===== src/rtl/data_bus_bridge_pkg.sv =====
// ============================================================================
// Module : data_bus_bridge_pkg
// Brief  : Size encodings, FSM state type and beat-count helper for the bridge
// Rev    : 1.0  initial release
// ============================================================================
`default_nettype none

package data_bus_bridge_pkg;

  localparam logic [1:0] SIZ_BYTE  = 2'd0;
  localparam logic [1:0] SIZ_HALF  = 2'd1;
  localparam logic [1:0] SIZ_WORD  = 2'd2;
  localparam logic [1:0] SIZ_DWORD = 2'd3;

  typedef enum logic [1:0] {
    ST_IDLE = 2'd0,
    ST_BEAT = 2'd1,
    ST_DONE = 2'd2
  } state_t;

  // Number of 16-bit bus beats needed for one CPU access of the given size.
  function automatic logic [2:0] beat_count(input logic [1:0] siz);
    case (siz)
      SIZ_WORD:  return 3'd2;
      SIZ_DWORD: return 3'd4;
      default:   return 3'd1;
    endcase
  endfunction

endpackage

`default_nettype wire


===== src/rtl/data_bus_bridge_load_extend.sv =====
// ============================================================================
// Module : load_extend
// Brief  : Combinational sign/zero extension of assembled read data by size
// Rev    : 1.0  initial release
// ============================================================================
`default_nettype none

module load_extend
  import data_bus_bridge_pkg::*;
(
  input  logic [1:0]  i_siz,
  input  logic        i_signed,
  input  logic        i_adr0,
  input  logic [63:0] i_raw,
  output logic [63:0] o_ext
);

  logic [7:0] w_byte;

  always_comb begin
    // A byte access only ever fills lane 0; the address LSB picks the half.
    w_byte = i_adr0 ? i_raw[15:8] : i_raw[7:0];
    case (i_siz)
      SIZ_BYTE: o_ext = {{56{i_signed & w_byte[7]}}, w_byte};
      SIZ_HALF: o_ext = {{48{i_signed & i_raw[15]}}, i_raw[15:0]};
      SIZ_WORD: o_ext = {{32{i_signed & i_raw[31]}}, i_raw[31:0]};
      default:  o_ext = i_raw;
    endcase
  end

endmodule

`default_nettype wire


===== src/rtl/data_bus_bridge.sv =====
// ============================================================================
// Module : data_bus_bridge
// Brief  : 64-bit CPU data port to 16-bit Wishbone classic multi-beat bridge
// Rev    : 1.0  initial release
// ============================================================================
`default_nettype none

module data_bus_bridge
  import data_bus_bridge_pkg::*;
#(
  parameter int ADDR_W = 64
) (
  input  logic              clk_i,
  input  logic              reset_i,
  input  logic              dcyc_i,
  input  logic              dstb_i,
  input  logic              dwe_i,
  input  logic [1:0]        dsiz_i,
  input  logic              dsigned_i,
  input  logic [ADDR_W-1:0] dadr_i,
  input  logic [63:0]       ddat_i,
  output logic [63:0]       ddat_o,
  output logic              dack_o,
  output logic [ADDR_W-1:0] wb_adr_o,
  output logic [15:0]       wb_dat_o,
  output logic [1:0]        wb_sel_o,
  output logic              wb_we_o,
  output logic              wb_cyc_o,
  output logic              wb_stb_o,
  input  logic [15:0]       wb_dat_i,
  input  logic              wb_ack_i
);

  state_t            r_state;
  logic [ADDR_W-1:0] r_adr;
  logic [63:0]       r_wdat;
  logic              r_we;
  logic [1:0]        r_siz;
  logic              r_sgn;
  logic [1:0]        r_beat;
  logic [63:0]       r_raw;

  logic              w_last;
  logic [1:0]        w_beat_nxt;
  logic [63:0]       w_raw_nxt;
  logic [63:0]       w_ext;

  // Aligned base (low siz bits cleared) plus two bytes per beat index.
  function automatic logic [ADDR_W-1:0] f_beat_adr(input logic [ADDR_W-1:0] adr,
                                                   input logic [1:0]        siz,
                                                   input logic [1:0]        k);
    logic [ADDR_W-1:0] m;
    m = ~((ADDR_W'(1) << siz) - ADDR_W'(1));
    return (adr & m) + (ADDR_W'(k) << 1);
  endfunction

  function automatic logic [15:0] f_beat_dat(input logic [63:0] dat,
                                             input logic [1:0]  siz,
                                             input logic [1:0]  k);
    if (siz == SIZ_BYTE) return {dat[7:0], dat[7:0]};
    return dat[{k, 4'b0000} +: 16];
  endfunction

  function automatic logic [1:0] f_sel(input logic [1:0] siz, input logic a0);
    if (siz == SIZ_BYTE) return a0 ? 2'b10 : 2'b01;
    return 2'b11;
  endfunction

  assign w_last     = ({1'b0, r_beat} + 3'd1) == beat_count(r_siz);
  assign w_beat_nxt = r_beat + 2'd1;

  always_comb begin
    w_raw_nxt = r_raw;
    w_raw_nxt[{r_beat, 4'b0000} +: 16] = wb_dat_i;
  end

  load_extend u_load_extend (
    .i_siz    (r_siz),
    .i_signed (r_sgn),
    .i_adr0   (r_adr[0]),
    .i_raw    (w_raw_nxt),
    .o_ext    (w_ext)
  );

  always_ff @(posedge clk_i) begin
    if (reset_i) begin
      r_state  <= ST_IDLE;
      r_adr    <= '0;
      r_wdat   <= '0;
      r_we     <= 1'b0;
      r_siz    <= SIZ_BYTE;
      r_sgn    <= 1'b0;
      r_beat   <= 2'd0;
      r_raw    <= '0;
      wb_adr_o <= '0;
      wb_dat_o <= '0;
      wb_sel_o <= 2'b00;
      wb_we_o  <= 1'b0;
      wb_cyc_o <= 1'b0;
      wb_stb_o <= 1'b0;
      dack_o   <= 1'b0;
      ddat_o   <= '0;
    end else begin
      case (r_state)
        ST_IDLE: begin
          if (dcyc_i && dstb_i) begin
            r_adr    <= dadr_i;
            r_wdat   <= ddat_i;
            r_we     <= dwe_i;
            r_siz    <= dsiz_i;
            r_sgn    <= dsigned_i;
            r_beat   <= 2'd0;
            r_raw    <= '0;
            wb_adr_o <= f_beat_adr(dadr_i, dsiz_i, 2'd0);
            wb_dat_o <= f_beat_dat(ddat_i, dsiz_i, 2'd0);
            wb_sel_o <= f_sel(dsiz_i, dadr_i[0]);
            wb_we_o  <= dwe_i;
            wb_cyc_o <= 1'b1;
            wb_stb_o <= 1'b1;
            r_state  <= ST_BEAT;
          end
        end
        ST_BEAT: begin
          if (wb_ack_i) begin
            r_raw  <= w_raw_nxt;
            r_beat <= w_beat_nxt;
            if (w_last) begin
              wb_cyc_o <= 1'b0;
              wb_stb_o <= 1'b0;
              wb_we_o  <= 1'b0;
              dack_o   <= 1'b1;
              ddat_o   <= w_ext;
              r_state  <= ST_DONE;
            end else begin
              wb_adr_o <= f_beat_adr(r_adr, r_siz, w_beat_nxt);
              wb_dat_o <= f_beat_dat(r_wdat, r_siz, w_beat_nxt);
            end
          end
        end
        ST_DONE: begin
          dack_o  <= 1'b0;
          r_state <= ST_IDLE;
        end
        default: r_state <= ST_IDLE;
      endcase
    end
  end

endmodule

`default_nettype wire


===== config.mk =====
export PLATFORM = asap7
export DESIGN_NAME = data_bus_bridge
export DESIGN_NICKNAME = d
export VERILOG_FILES = /design/src/rtl/data_bus_bridge_pkg.sv /design/src/rtl/data_bus_bridge_load_extend.sv /design/src/rtl/data_bus_bridge.sv
export SDC_FILE = /design/constraint.sdc
export NUM_CORES = 1
export LEC_CHECK = 0
export ABC_AREA = 0
export ABC_CLOCK_PERIOD_IN_PS = 470
export BUFFER_PORTS_ARGS = -buffer_cell BUFx2_ASAP7_75t_R
export CAP_MARGIN = 20
export CORE_ASPECT_RATIO = 1.1
export CORE_UTILIZATION = 46
export CORNER = BC
export CTS_BUF_LIST = BUFx4_ASAP7_75t_R
export CTS_CLUSTER_SIZE = 40
export DETAILED_ROUTE_END_ITERATION = 12
export PLACE_DENSITY = 0.71
export SLEW_MARGIN = 30
export SYNTH_ARGS = -nofsm -noshare
export SYNTH_HDL_FRONTEND = slang
export SYNTH_HIERARCHICAL = 1
export SYNTH_MINIMUM_KEEP_SIZE = 0
export SYNTH_SLANG_ARGS = --single-unit

===== constraint.sdc =====
# times in ps, capacitances in fF
create_clock -name clk_i -period 470 [get_ports clk_i]
set_clock_uncertainty 15 [all_clocks]
set_input_delay 47 -clock clk_i [delete_from_list [all_inputs] [get_ports clk_i]]
set_output_delay 47 -clock clk_i [all_outputs]
set_load 10 [all_outputs]

==> flow_metrics.tcl, run 1 <==
set metrics [dict create \
    n_antenna_cell 0 \
    hold_ws_ps 4.946 \
    synthesis.area_um2 265.2 \
    clk_pin_slew_ps 15 \
    fmax_ghz 2.361 \
    drive_gt1_share_pct 48.66 \
    pre_cts_ws_ps 56.34 \
    cts_hold_buf 337 \
    dpl.hpwl_mm 4.596 \
    status "complete, no violations" \
    syn_inst 2127 \
    synth-xor-area-share_pct 0.9839 \
    async_flop_share_pct 0 \
    grt_pass1_wl_mm 10.86 \
    synthTopCellsByArea "DFFHQNx1, OA211x2, AO21x1" \
    place_area_um2 282.1 \
    clk_path_buf_depth 3 \
    first_iter_violations 585 \
    slew_headroom_pct 23.97 \
    min_path_type "in -> reg" \
    path_buf_inv 1 \
    crit_type "reg -> reg" \
    wl_m3_mm 3.436 \
    viasPerCell 7.801 \
    overflow 0 \
    cts.sinks 348 \
    avgSynthCellArea_um2 0.1247 \
    start_util_pct 46.75 \
    setup_violations 0 \
    nets 2842 \
    synth_fa_ha_area_share_pct 0.07696 \
    yosysSeqAreaShare_pct 38.26 \
    utilization_pct 55.93 \
    die_w_um 24.90 \
    yosysUniqueCellTypes 41 \
    cap_violations 0 \
    synth_warnings 33 \
    synth_flop_cell "DFFHQNx1" \
    busiest_layer "M2" \
    cts-root-buf "BUFx4" \
    yosys-top-cells-count "DFFHQNx1, OA211x2, INVx1" \
    worst_path_max_delay_cell "OR3x2" \
    boundaryPins 303 \
    slew_viol_final 0 \
    htree_levels 2 \
    drt_first_pass_iters 4 \
    die_y_um 27.19 \
    vias 22650 \
    yosysTopAreaCell "DFFHQNx1" \
    area_growth_pct 19.65 \
    fin_area_um2 317.3 \
    wl_m2_mm 2.507 \
    synth_comb_area_leader "compound AO/OA/AOI/OAI gates" \
    cp_cell_sequence "INVx1, AND2x2, OR2x2, FAx1, OR5x1, OR4x1, OR3x2, OR3x1, OA211x2, OA21x2" \
    critical_path.max_stage_delay_ps 64 \
    critPathCaptureType "flop" \
    cp_data_required_time_ps 527 \
    wirelength_mm 7.142 \
    numCtsBuffers 59 \
    grt_max_degree 69 \
    grt_pass1_vias 20690 \
    synth_top_area_share_pct 38.26 \
    synth_compound_area_share_pct 31.41 \
    num_rows 92 \
    drcViolationCount 0 \
    synth-simple-area-share_pct 19.24 \
    critical_path.top_delay_family "simple AND/OR/NAND/NOR gates" \
    dieArea_um2 676.8 \
    core_area_um2 567.4 \
    rsz0062_at_grt "no" \
    tightest_slew_ps 243.3 \
    grtUsagem2_pct 28.05 \
    setup_tns_ps 0 \
    m3_usage_pct 25.09 \
    synth_nets 2281 \
    power_mw 2.782 \
    post_cts_resized 0 \
    period_share_pct 90.12 \
    period_minus_slack_ps 423.6 \
    clock_latency_ps 79 \
    hold_viol 0 \
    m4_length_um 901 \
    port_buffers 302 \
    fin_ws_ps 46.41 \
    wire_per_inst_um 2.460 \
    vdd_ir_drop_max_uv 2197 \
    p_per_area_mw_per_mm2 8767 \
    postCtsSetupBuffers 0 \
    arrival_ps 480 \
    crit_fanout 24 \
    crit_path_start_kind "flop" \
    place_congestion 0.5937 \
    stdcell_count 2903 \
    synth-seq-cells 348 \
    fillCellCount 2816 \
    dpl.cell_count 2450 \
    ant_nets 0 \
    synth.most_common_cell "DFFHQNx1" \
    grtUsagem4_pct 3.703 \
    p_leak_nw 201.8 \
    tritoncts "done" \
    grt.total_usage_pct 12.33 \
]
-- layer usage --
| metal | up-vias | part of all wire [%] |
|---|---|---|
| M1 | 8572 | - |
| M2 | 12070 | 35 |
| M3 | 1732 | 48 |
| M4 | 276 | 13 |
| M5 | 0 | 4.2 |
| M6 | 0 | 0 |
| M7 | - | 0 |
-- cell type report --
cell class | count | area (um^2) | area share [%]
inverter | 266 | 11.66 | 3.675
multi-input combinational | 1315 | 137.4 | 43.28
clock inverter | 10 | 0.5978 | 0.1884
tap | 184 | 5.365 | 1.691
clock buffer | 82 | 8.369 | 2.637
sequential | 348 | 101.5 | 31.98
timing repair buffer | 698 | 52.50 | 16.54
-- state kept, by name, summed over array words and instances, names as in the netlist --
register  cells
dack_o        1
ddat_o       64
r_adr        64
r_beat        2
r_raw        64
r_sgn         1
r_siz         2
r_state       2
r_wdat       64
wb_adr_o     64
wb_dat_o     16
wb_sel_o      2
wb_stb_o      1
wb_we_o       1
-- placed cells by master, fill, tap and decap left out, types with 10 or more instances in the layout --
cell,instances
BUFx6f,11
OR2x2,69
AOI21x1,23
OA21x2,56
AO21x1,187
XNOR2x2,10
AO32x1,56
AOI221x1,10
NOR2x1,91
BUFx2,663
AND3x1,47
AOI211x1,18
NAND2x1,145
AO221x2,12
OAI21x1,17
OR4x1,33
OA211x2,276
INVx1,265
AND2x2,96
AO22x1,23
DFFHQNx1,347
AO221x1,43
BUFx4,82
OR3x1,65
BUFx3,22
-- report_power, final --
group / switching [mW] / total [mW] / internal, mW / leakage [nW]
Combinational: 0.388 / 0.687 / 0.299 / 138
Clock: 0.413 / 0.830 / 0.417 / 6.58
Sequential: 0.0513 / 1.26 / 1.21 / 56.8
Total: 0.852 / 2.78 / 1.93 / 202
-- kinds of logic after synthesis --
logic type,after synthesis
compound gates,731
simple gates,567
fa+ha+maj,1
buf+inv,464
xor+xnor,16
flops,348
-- worst reg2reg max path, stage by stage, from the launching register on --
cell and delay [ps]:
DFFHQNx2 50, INVx1 20, AND2x2 20, OR2x2 16, FAx1 27, OR5x1 43, OR4x1 60, OR3x2 67
OR3x1 53, OA211x2 28, OA21x2 18
-- worst paths after layout --
| kind | to | cells past startpoint | from | slack, ps |
|---|---|---|---|---|
| worst max register to register | wb_adr_o[58]$_SDFFE_PP0P_ | 10 | r_beat[0]$_SDFFE_PP0P_ | 46 |
| worst min-delay path | r_raw[22]$_SDFFE_PP0P_ | 4 | wb_dat_i[6] | 5 |
| worst max-delay path | wb_adr_o[58]$_SDFFE_PP0P_ | 10 | r_beat[0]$_SDFFE_PP0P_ | 46 |
| worst min register to register | wb_adr_o[2]$_SDFFE_PP0P_ | 1 | wb_adr_o[2]$_SDFFE_PP0P_ | 26 |
Note: power is estimated with default switching activity, not from simulation.
==> run 2: changes to the inputs <==
ABC_CLOCK_PERIOD_IN_PS = not set   (was 470)
CTS_CLUSTER_DIAMETER = 25   (was not set)
SYNTH_HIERARCHICAL = not set   (was 1)
SYNTH_MINIMUM_KEEP_SIZE = not set   (was 0)
==> flow_metrics.tcl, run 2 <==
set metrics [dict create \
    synth_fa_ha_area_share_pct 0.07857 \
    reg2reg_to "ddat_o[59]$_SDFFE_PP0P_" \
    core_area_um2 562.0 \
    cts-root-buf "BUFx4" \
    first_iter_violations 546 \
    dpl.hpwl_mm 4.584 \
    startpoint "r_beat[0]$_SDFFE_PP0P_" \
    place_congestion 0.5953 \
    fillCellCount 2688 \
    synthesis.area_um2 259.8 \
    mostFrequentLayoutCells "BUFx2, DFFHQNx1, OA211x2, INVx1, NAND2x1" \
    final_common_cell "BUFx2" \
    synth_compound_area_share_pct 30.18 \
    tritoncts "done" \
    grt_pass1_wl_mm 10.75 \
    synth_warnings 1 \
    cp_num_cells 7 \
    fmax_ghz 2.513 \
    slew_headroom_pct 35.23 \
    post_cts_resized 0 \
    synth_comb_area_leader "compound AO/OA/AOI/OAI gates" \
    min-delay-start "dadr_i[60]" \
    yosysTopAreaCell "DFFHQNx1" \
    numCtsBuffers 12 \
    synth_flop_cell "DFFHQNx1" \
    p_leak_nw 191.9 \
    clock_latency_ps 87 \
    hold_ws_ps 2.897 \
    hold_path_depth 7 \
    drcViolationCount 0 \
    cp_data_required_time_ps 529 \
    crit_end "ddat_o[59]$_SDFFE_PP0P_" \
    cts.sinks 348 \
    synth-simple-area-share_pct 20.90 \
    drt_first_pass_iters 7 \
    syn_inst 2002 \
    worst_path_max_delay_cell "OA21x2" \
    dieArea_um2 663.9 \
    port_buffers 302 \
    reg2reg_setup_slack_ps 72 \
    crit_path_start_kind "flop" \
    p_per_area_mw_per_mm2 7726 \
    period_minus_slack_ps 397.9 \
    synth.most_common_cell "DFFHQNx1" \
    n_antenna_cell 0 \
    htree_levels 1 \
    die_y_um 26.93 \
    yosys-top-cells-count "DFFHQNx1, OA211x2, INVx1" \
    min_path_type "in -> reg" \
    async_flop_share_pct 0 \
    start_util_pct 46.23 \
    ant_nets 0 \
    wire_per_inst_um 2.478 \
    overflow 0 \
    viasPerCell 7.709 \
    yosysSeqAreaShare_pct 39.06 \
    tightest_slew_ps 207.3 \
    r2r-start "r_beat[0]$_SDFFE_PP0P_" \
    grt.total_usage_pct 12.33 \
    nets 2819 \
    die_w_um 24.66 \
    status "complete, no violations" \
    avgSynthCellArea_um2 0.1298 \
    arrival_ps 457 \
    wirelength_mm 7.061 \
    vias 21970 \
    critical_path.top_delay_family "compound AO/OA/AOI/OAI gates" \
    setup_violations 0 \
    yosysUniqueCellTypes 41 \
    clk_path_buf_depth 3 \
    r2r_cells 7 \
    rsz0062_at_grt "no" \
    area_growth_pct 21.22 \
    clk_pin_slew_ps 59 \
    path_common_cell "OA21x2" \
    period_share_pct 84.65 \
    hold_viol 0 \
    grt_pass1_vias 20250 \
    synth-seq-cells 348 \
    cp_cell_sequence "BUFx3, AND2x4, AO22x2, AND2x2, OA21x2, OA21x2, AOI221x1" \
    drive_gt1_share_pct 50.75 \
    synth_nets 2156 \
    boundaryPins 303 \
    synth-xor-area-share_pct 0.9877 \
    crit_type "reg -> reg" \
    path_buf_inv 1 \
    num_rows 92 \
    crit_fanout 46 \
    critPathCaptureType "flop" \
    slew_viol_final 0 \
    vdd_ir_drop_max_uv 3599 \
    cap_violations 0 \
    setup_tns_ps 0 \
    critical_path.max_stage_delay_ps 64 \
    grt_max_degree 87 \
    synthTopCellsByArea "DFFHQNx1, OA211x2, NAND2x1" \
    synth_top_area_share_pct 39.06 \
]
-- run 2: cell count changes in the layout (fill, tap and decap cells not counted), sizes merged, moves of 41 or more --
cell / previous run / this run
AO21: 189 / 116
INV: 276 / 214
OAI22: 4 / 48
AO32: 56 / 8
OR3: 66 / 107
BUF: 780 / 839
AOI221: 10 / 54
NAND2: 146 / 195
-- run 2: layout make-up --
type | instances | area, um^2 | area share [%]
sequential | 348 | 101.5 | 32.23
clock inverter | 1 | 0.3499 | 0.1111
multi-input combinational | 1264 | 135.7 | 43.08
clock buffer | 14 | 1.429 | 0.4537
inverter | 214 | 9.390 | 2.981
tap | 184 | 5.365 | 1.704
timing repair buffer | 825 | 61.25 | 19.45
-- run 2: worst min path at each step --
stage                                           end  slack, ps
after global routing        r_wdat[37]$_SDFFE_PP0P_         -2
after floorplan             ddat_o[15]$_SDFFE_PP0P_         24
after CTS                   r_wdat[51]$_SDFFE_PP0P_         -2
final                     wb_adr_o[60]$_SDFFE_PP0P_          3
after global placement     wb_adr_o[3]$_SDFFE_PP0P_         25
after detailed placement  wb_adr_o[12]$_SDFFE_PP0P_         25
-- run 2: kinds of logic (layout without fill, tap and decap cells) --
logic type / Yosys count / in the layout
fa+ha+maj: 1 / 1
buf+inv: 390 / 1054
flops: 348 / 348
xor+xnor: 16 / 16
compound gates: 640 / 640
simple gates: 607 / 607
-- run 2: worst register-to-register path, stage by stage, from the launching register on --
cell and delay (ps):
DFFHQNx2 56, BUFx3 42, AND2x4 50, AO22x2 32, AND2x2 40, OA21x2 44
OA21x2 64, AOI221x1 45
-- run 2: repair_timing --
action | CTS | global route
hold buffers | 473 | 18
setup buffers | 0 | 0
endpoints found under the hold margin | 291 | 18
-- run 2: where the power goes --
part	internal (mW)	switching, mW	leakage (nW)	total, mW
clock	0.0782	0.336	1.24	0.414
sequential	1.23	0.0579	56.8	1.28
combinational	0.315	0.419	134	0.735
total	1.62	0.813	192	2.43
-- run 2: metal layers --
| metal | GRT usage [%] | vias up | routed length, um |
|---|---|---|---|
| M1 | - | 8300 | - |
| M2 | 27.51 | 11880 | 2512 |
| M3 | 26.70 | 1547 | 3591 |
| M4 | 2.533 | 235 | 685 |
| M5 | 2.843 | 4 | 264 |
| M6 | 0 | 4 | 0 |
| M7 | 0.09197 | - | 5 |
-- run 2: metrics by stage --
stage / worst slack (ps) / util [%] / instance area, um^2 / instances / total power, mW
after floorplan: 71.47 / - / 259.8 / 2002 / 1.816
after global placement: 85.51 / 49.35 / 277.4 / 2344 / 1.941
after detailed placement: 78.65 / 49.35 / 277.4 / 2344 / 1.943
after CTS: 71.88 / 55.80 / 313.6 / 2832 / 2.420
after global routing: 51.89 / 56.04 / 314.9 / 2850 / 2.486
final: 72.12 / 56.04 / 314.9 / 2850 / 2.433
==> run 3: changes to the inputs <==
ABC_AREA = 1   (was 0)
PLACE_DENSITY = 0.73   (was 0.71)
clock period = 361 ps   (was 470 ps; I/O delays follow)
==> flow_metrics.tcl, run 3 <==
set metrics [dict create \
    clk_pin_slew_ps 69 \
    setup_tns_ps 0 \
    path_buf_inv 2 \
    synth_nets 2566 \
    clock_latency_ps 92 \
    critPathCaptureType "flop" \
    top_layer "M5" \
    synth_warnings 1 \
    vias 25130 \
    grt_pass1_wl_mm 11.81 \
    yosysSeqAreaShare_pct 35.84 \
    wirelength_mm 8.302 \
    drcViolationCount 0 \
    core_area_um2 611.7 \
    p_per_area_mw_per_mm2 9875 \
    viasPerCell 7.070 \
    boundaryPins 303 \
    setup_violations 0 \
    crit_type "reg -> reg" \
    violations "negative hold slack" \
    syn_inst 2412 \
    ant_nets 0 \
    grt_pass1_vias 22300 \
    wire_per_inst_um 2.335 \
    htree_levels 1 \
    yosysUniqueCellTypes 32 \
    dpl.hpwl_mm 5.060 \
    crit_fanout 7 \
    tritoncts "done" \
    grt_max_degree 122 \
    synth_flop_cell "DFFHQNx1" \
    numCtsBuffers 12 \
    worst_path_max_delay_cell "DFFHQNx1" \
    synthTopCellsByArea "DFFHQNx1, OA21x2, AOI21x1" \
    synth_top_area_share_pct 35.84 \
    wl_m3_mm 4.359 \
    period_minus_slack_ps 348.0 \
    die_y_um 28.02 \
    p_leak_nw 216.7 \
    arrival_ps 403 \
    n_antenna_cell 0 \
    crit_path_start_kind "flop" \
    period_share_pct 96.40 \
    drt_first_pass_iters 4 \
    dieArea_um2 718.7 \
    rsz0062_at_grt "no" \
    nets 3517 \
    slew_headroom_pct 34.83 \
    wl_m2_mm 2.805 \
    utilization_pct 59.00 \
    cts-root-buf "BUFx4" \
    cp_data_required_time_ps 416 \
    final_common_cell "BUFx2" \
    num_rows 96 \
    overflow 0 \
    vdd_ir_drop_max_uv 4157 \
    hold_ws_ps -0.5518 \
    area_growth_pct 27.48 \
    status "finished, violations left" \
    synthesis.area_um2 283.1 \
    cts.sinks 348 \
    yosysTopAreaCell "DFFHQNx1" \
    start_util_pct 46.28 \
    yosys-top-cells-count "INVx1, DFFHQNx1, OA21x2" \
    slew_viol_final 0 \
    m4_length_um 852 \
    hold_viol 3 \
    cap_violations 0 \
    mostFrequentLayoutCells "BUFx2, INVx1, DFFHQNx1, OA21x2, AO21x1" \
    port_buffers 302 \
    critical_path.max_stage_delay_ps 53 \
    critical_path.top_delay_family "simple AND/OR/NAND/NOR gates" \
    grt.total_usage_pct 12.52 \
    place_congestion 0.5813 \
    drive_gt1_share_pct 48.29 \
    cp_cell_sequence "INVx1, NOR2x1, INVx1, NAND2x1, FAx1, NOR2x2, NAND2x2, NOR2x2, NAND2x2, NOR2x2, NAND2x2, NOR2x1, OAI21x1, NAND2x1, AOI21x1" \
    async_flop_share_pct 0 \
    die_w_um 25.65 \
    min_path_type "in -> reg" \
    synth.most_common_cell "INVx1" \
    clk_path_buf_depth 3 \
    avgSynthCellArea_um2 0.1174 \
    fmax_ghz 2.874 \
    first_iter_violations 459 \
    tightest_slew_ps 208.5 \
    synth-seq-cells 348 \
]
-- run 3: where the power goes --
part	leakage, nW	switching (mW)	internal, mW
sequential	56.6	0.0805	1.64
clock	1.16	0.444	0.0951
combinational	159	0.719	0.582
-- run 3: final cells by class --
type                       instances  area, um^2
fill                            3040       250.8
multi-input combinational       1505       151.9
sequential                       348       101.5
timing repair buffer            1112       83.34
inverter                         384       16.93
tap                              192       5.599
clock buffer                      13       1.327
clock inverter                     1      0.3499
-- run 3: worst reg2reg max path, delay by kind of cell, from the launching register on --
family / cells / stage delay, ps
buf+inv: 2 / 24
flops: 1 / 53
simple gates: 10 / 188
fa+ha+maj: 1 / 34
compound gates: 2 / 22
-- run 3: routing by layer --
metal  global-route usage, %  vias up
M1                         -     9738
M2                     28.10    13400
M3                     27.52     1728
M4                     2.285      267
M5                     2.466        0
M6                         0        0
M7                         0        -
-- run 3: timing repair --
item,CTS,global route
endpoints found under the hold margin,331,203
hold buffers,556,211
setup buffers,0,8
gates resized for setup,0,4
endpoints found under the setup margin,0,7
-- run 3: logic make-up (layout without fill, tap and decap cells) --
family	count (synthesis)	after routing	share of synthesized area, %
and+or+nand+nor	533	533	17.31
AOI/OAI and AO/OA	964	964	35.76
DFF	348	348	35.84
buffers and inverters	559	1510	10.61
adders and majority gates	1	1	0.07210
xor gates and xnor gates	7	7	0.3966
-- run 3: worst paths after layout --
check	start	to	slack, ps	cells after the start
min	dadr_i[29]	r_adr[29]$_SDFFE_PP0P_	-0.6	7
max reg2reg	r_beat[0]$_SDFFE_PP0P_	wb_adr_o[57]$_SDFFE_PP0P_	13	15
max	r_beat[0]$_SDFFE_PP0P_	wb_adr_o[57]$_SDFFE_PP0P_	13	15
min reg2reg	r_raw[25]$_SDFFE_PP0P_	r_raw[25]$_SDFFE_PP0P_	27	1
-- run 3: metrics by stage --
stage          power [mW]  cell area (um^2)  instances  setup WS, ps
2_1_floorplan       2.652             283.1       2412        0.2671
4_1_cts             3.478             343.9       3334         2.906
5_1_grt             3.646             360.9       3555         2.357
6_report            3.564             360.9       3555         13.00
3_3_place_gp        2.831             301.7       2764         19.84
3_5_place_dp        2.838             301.7       2764         15.33
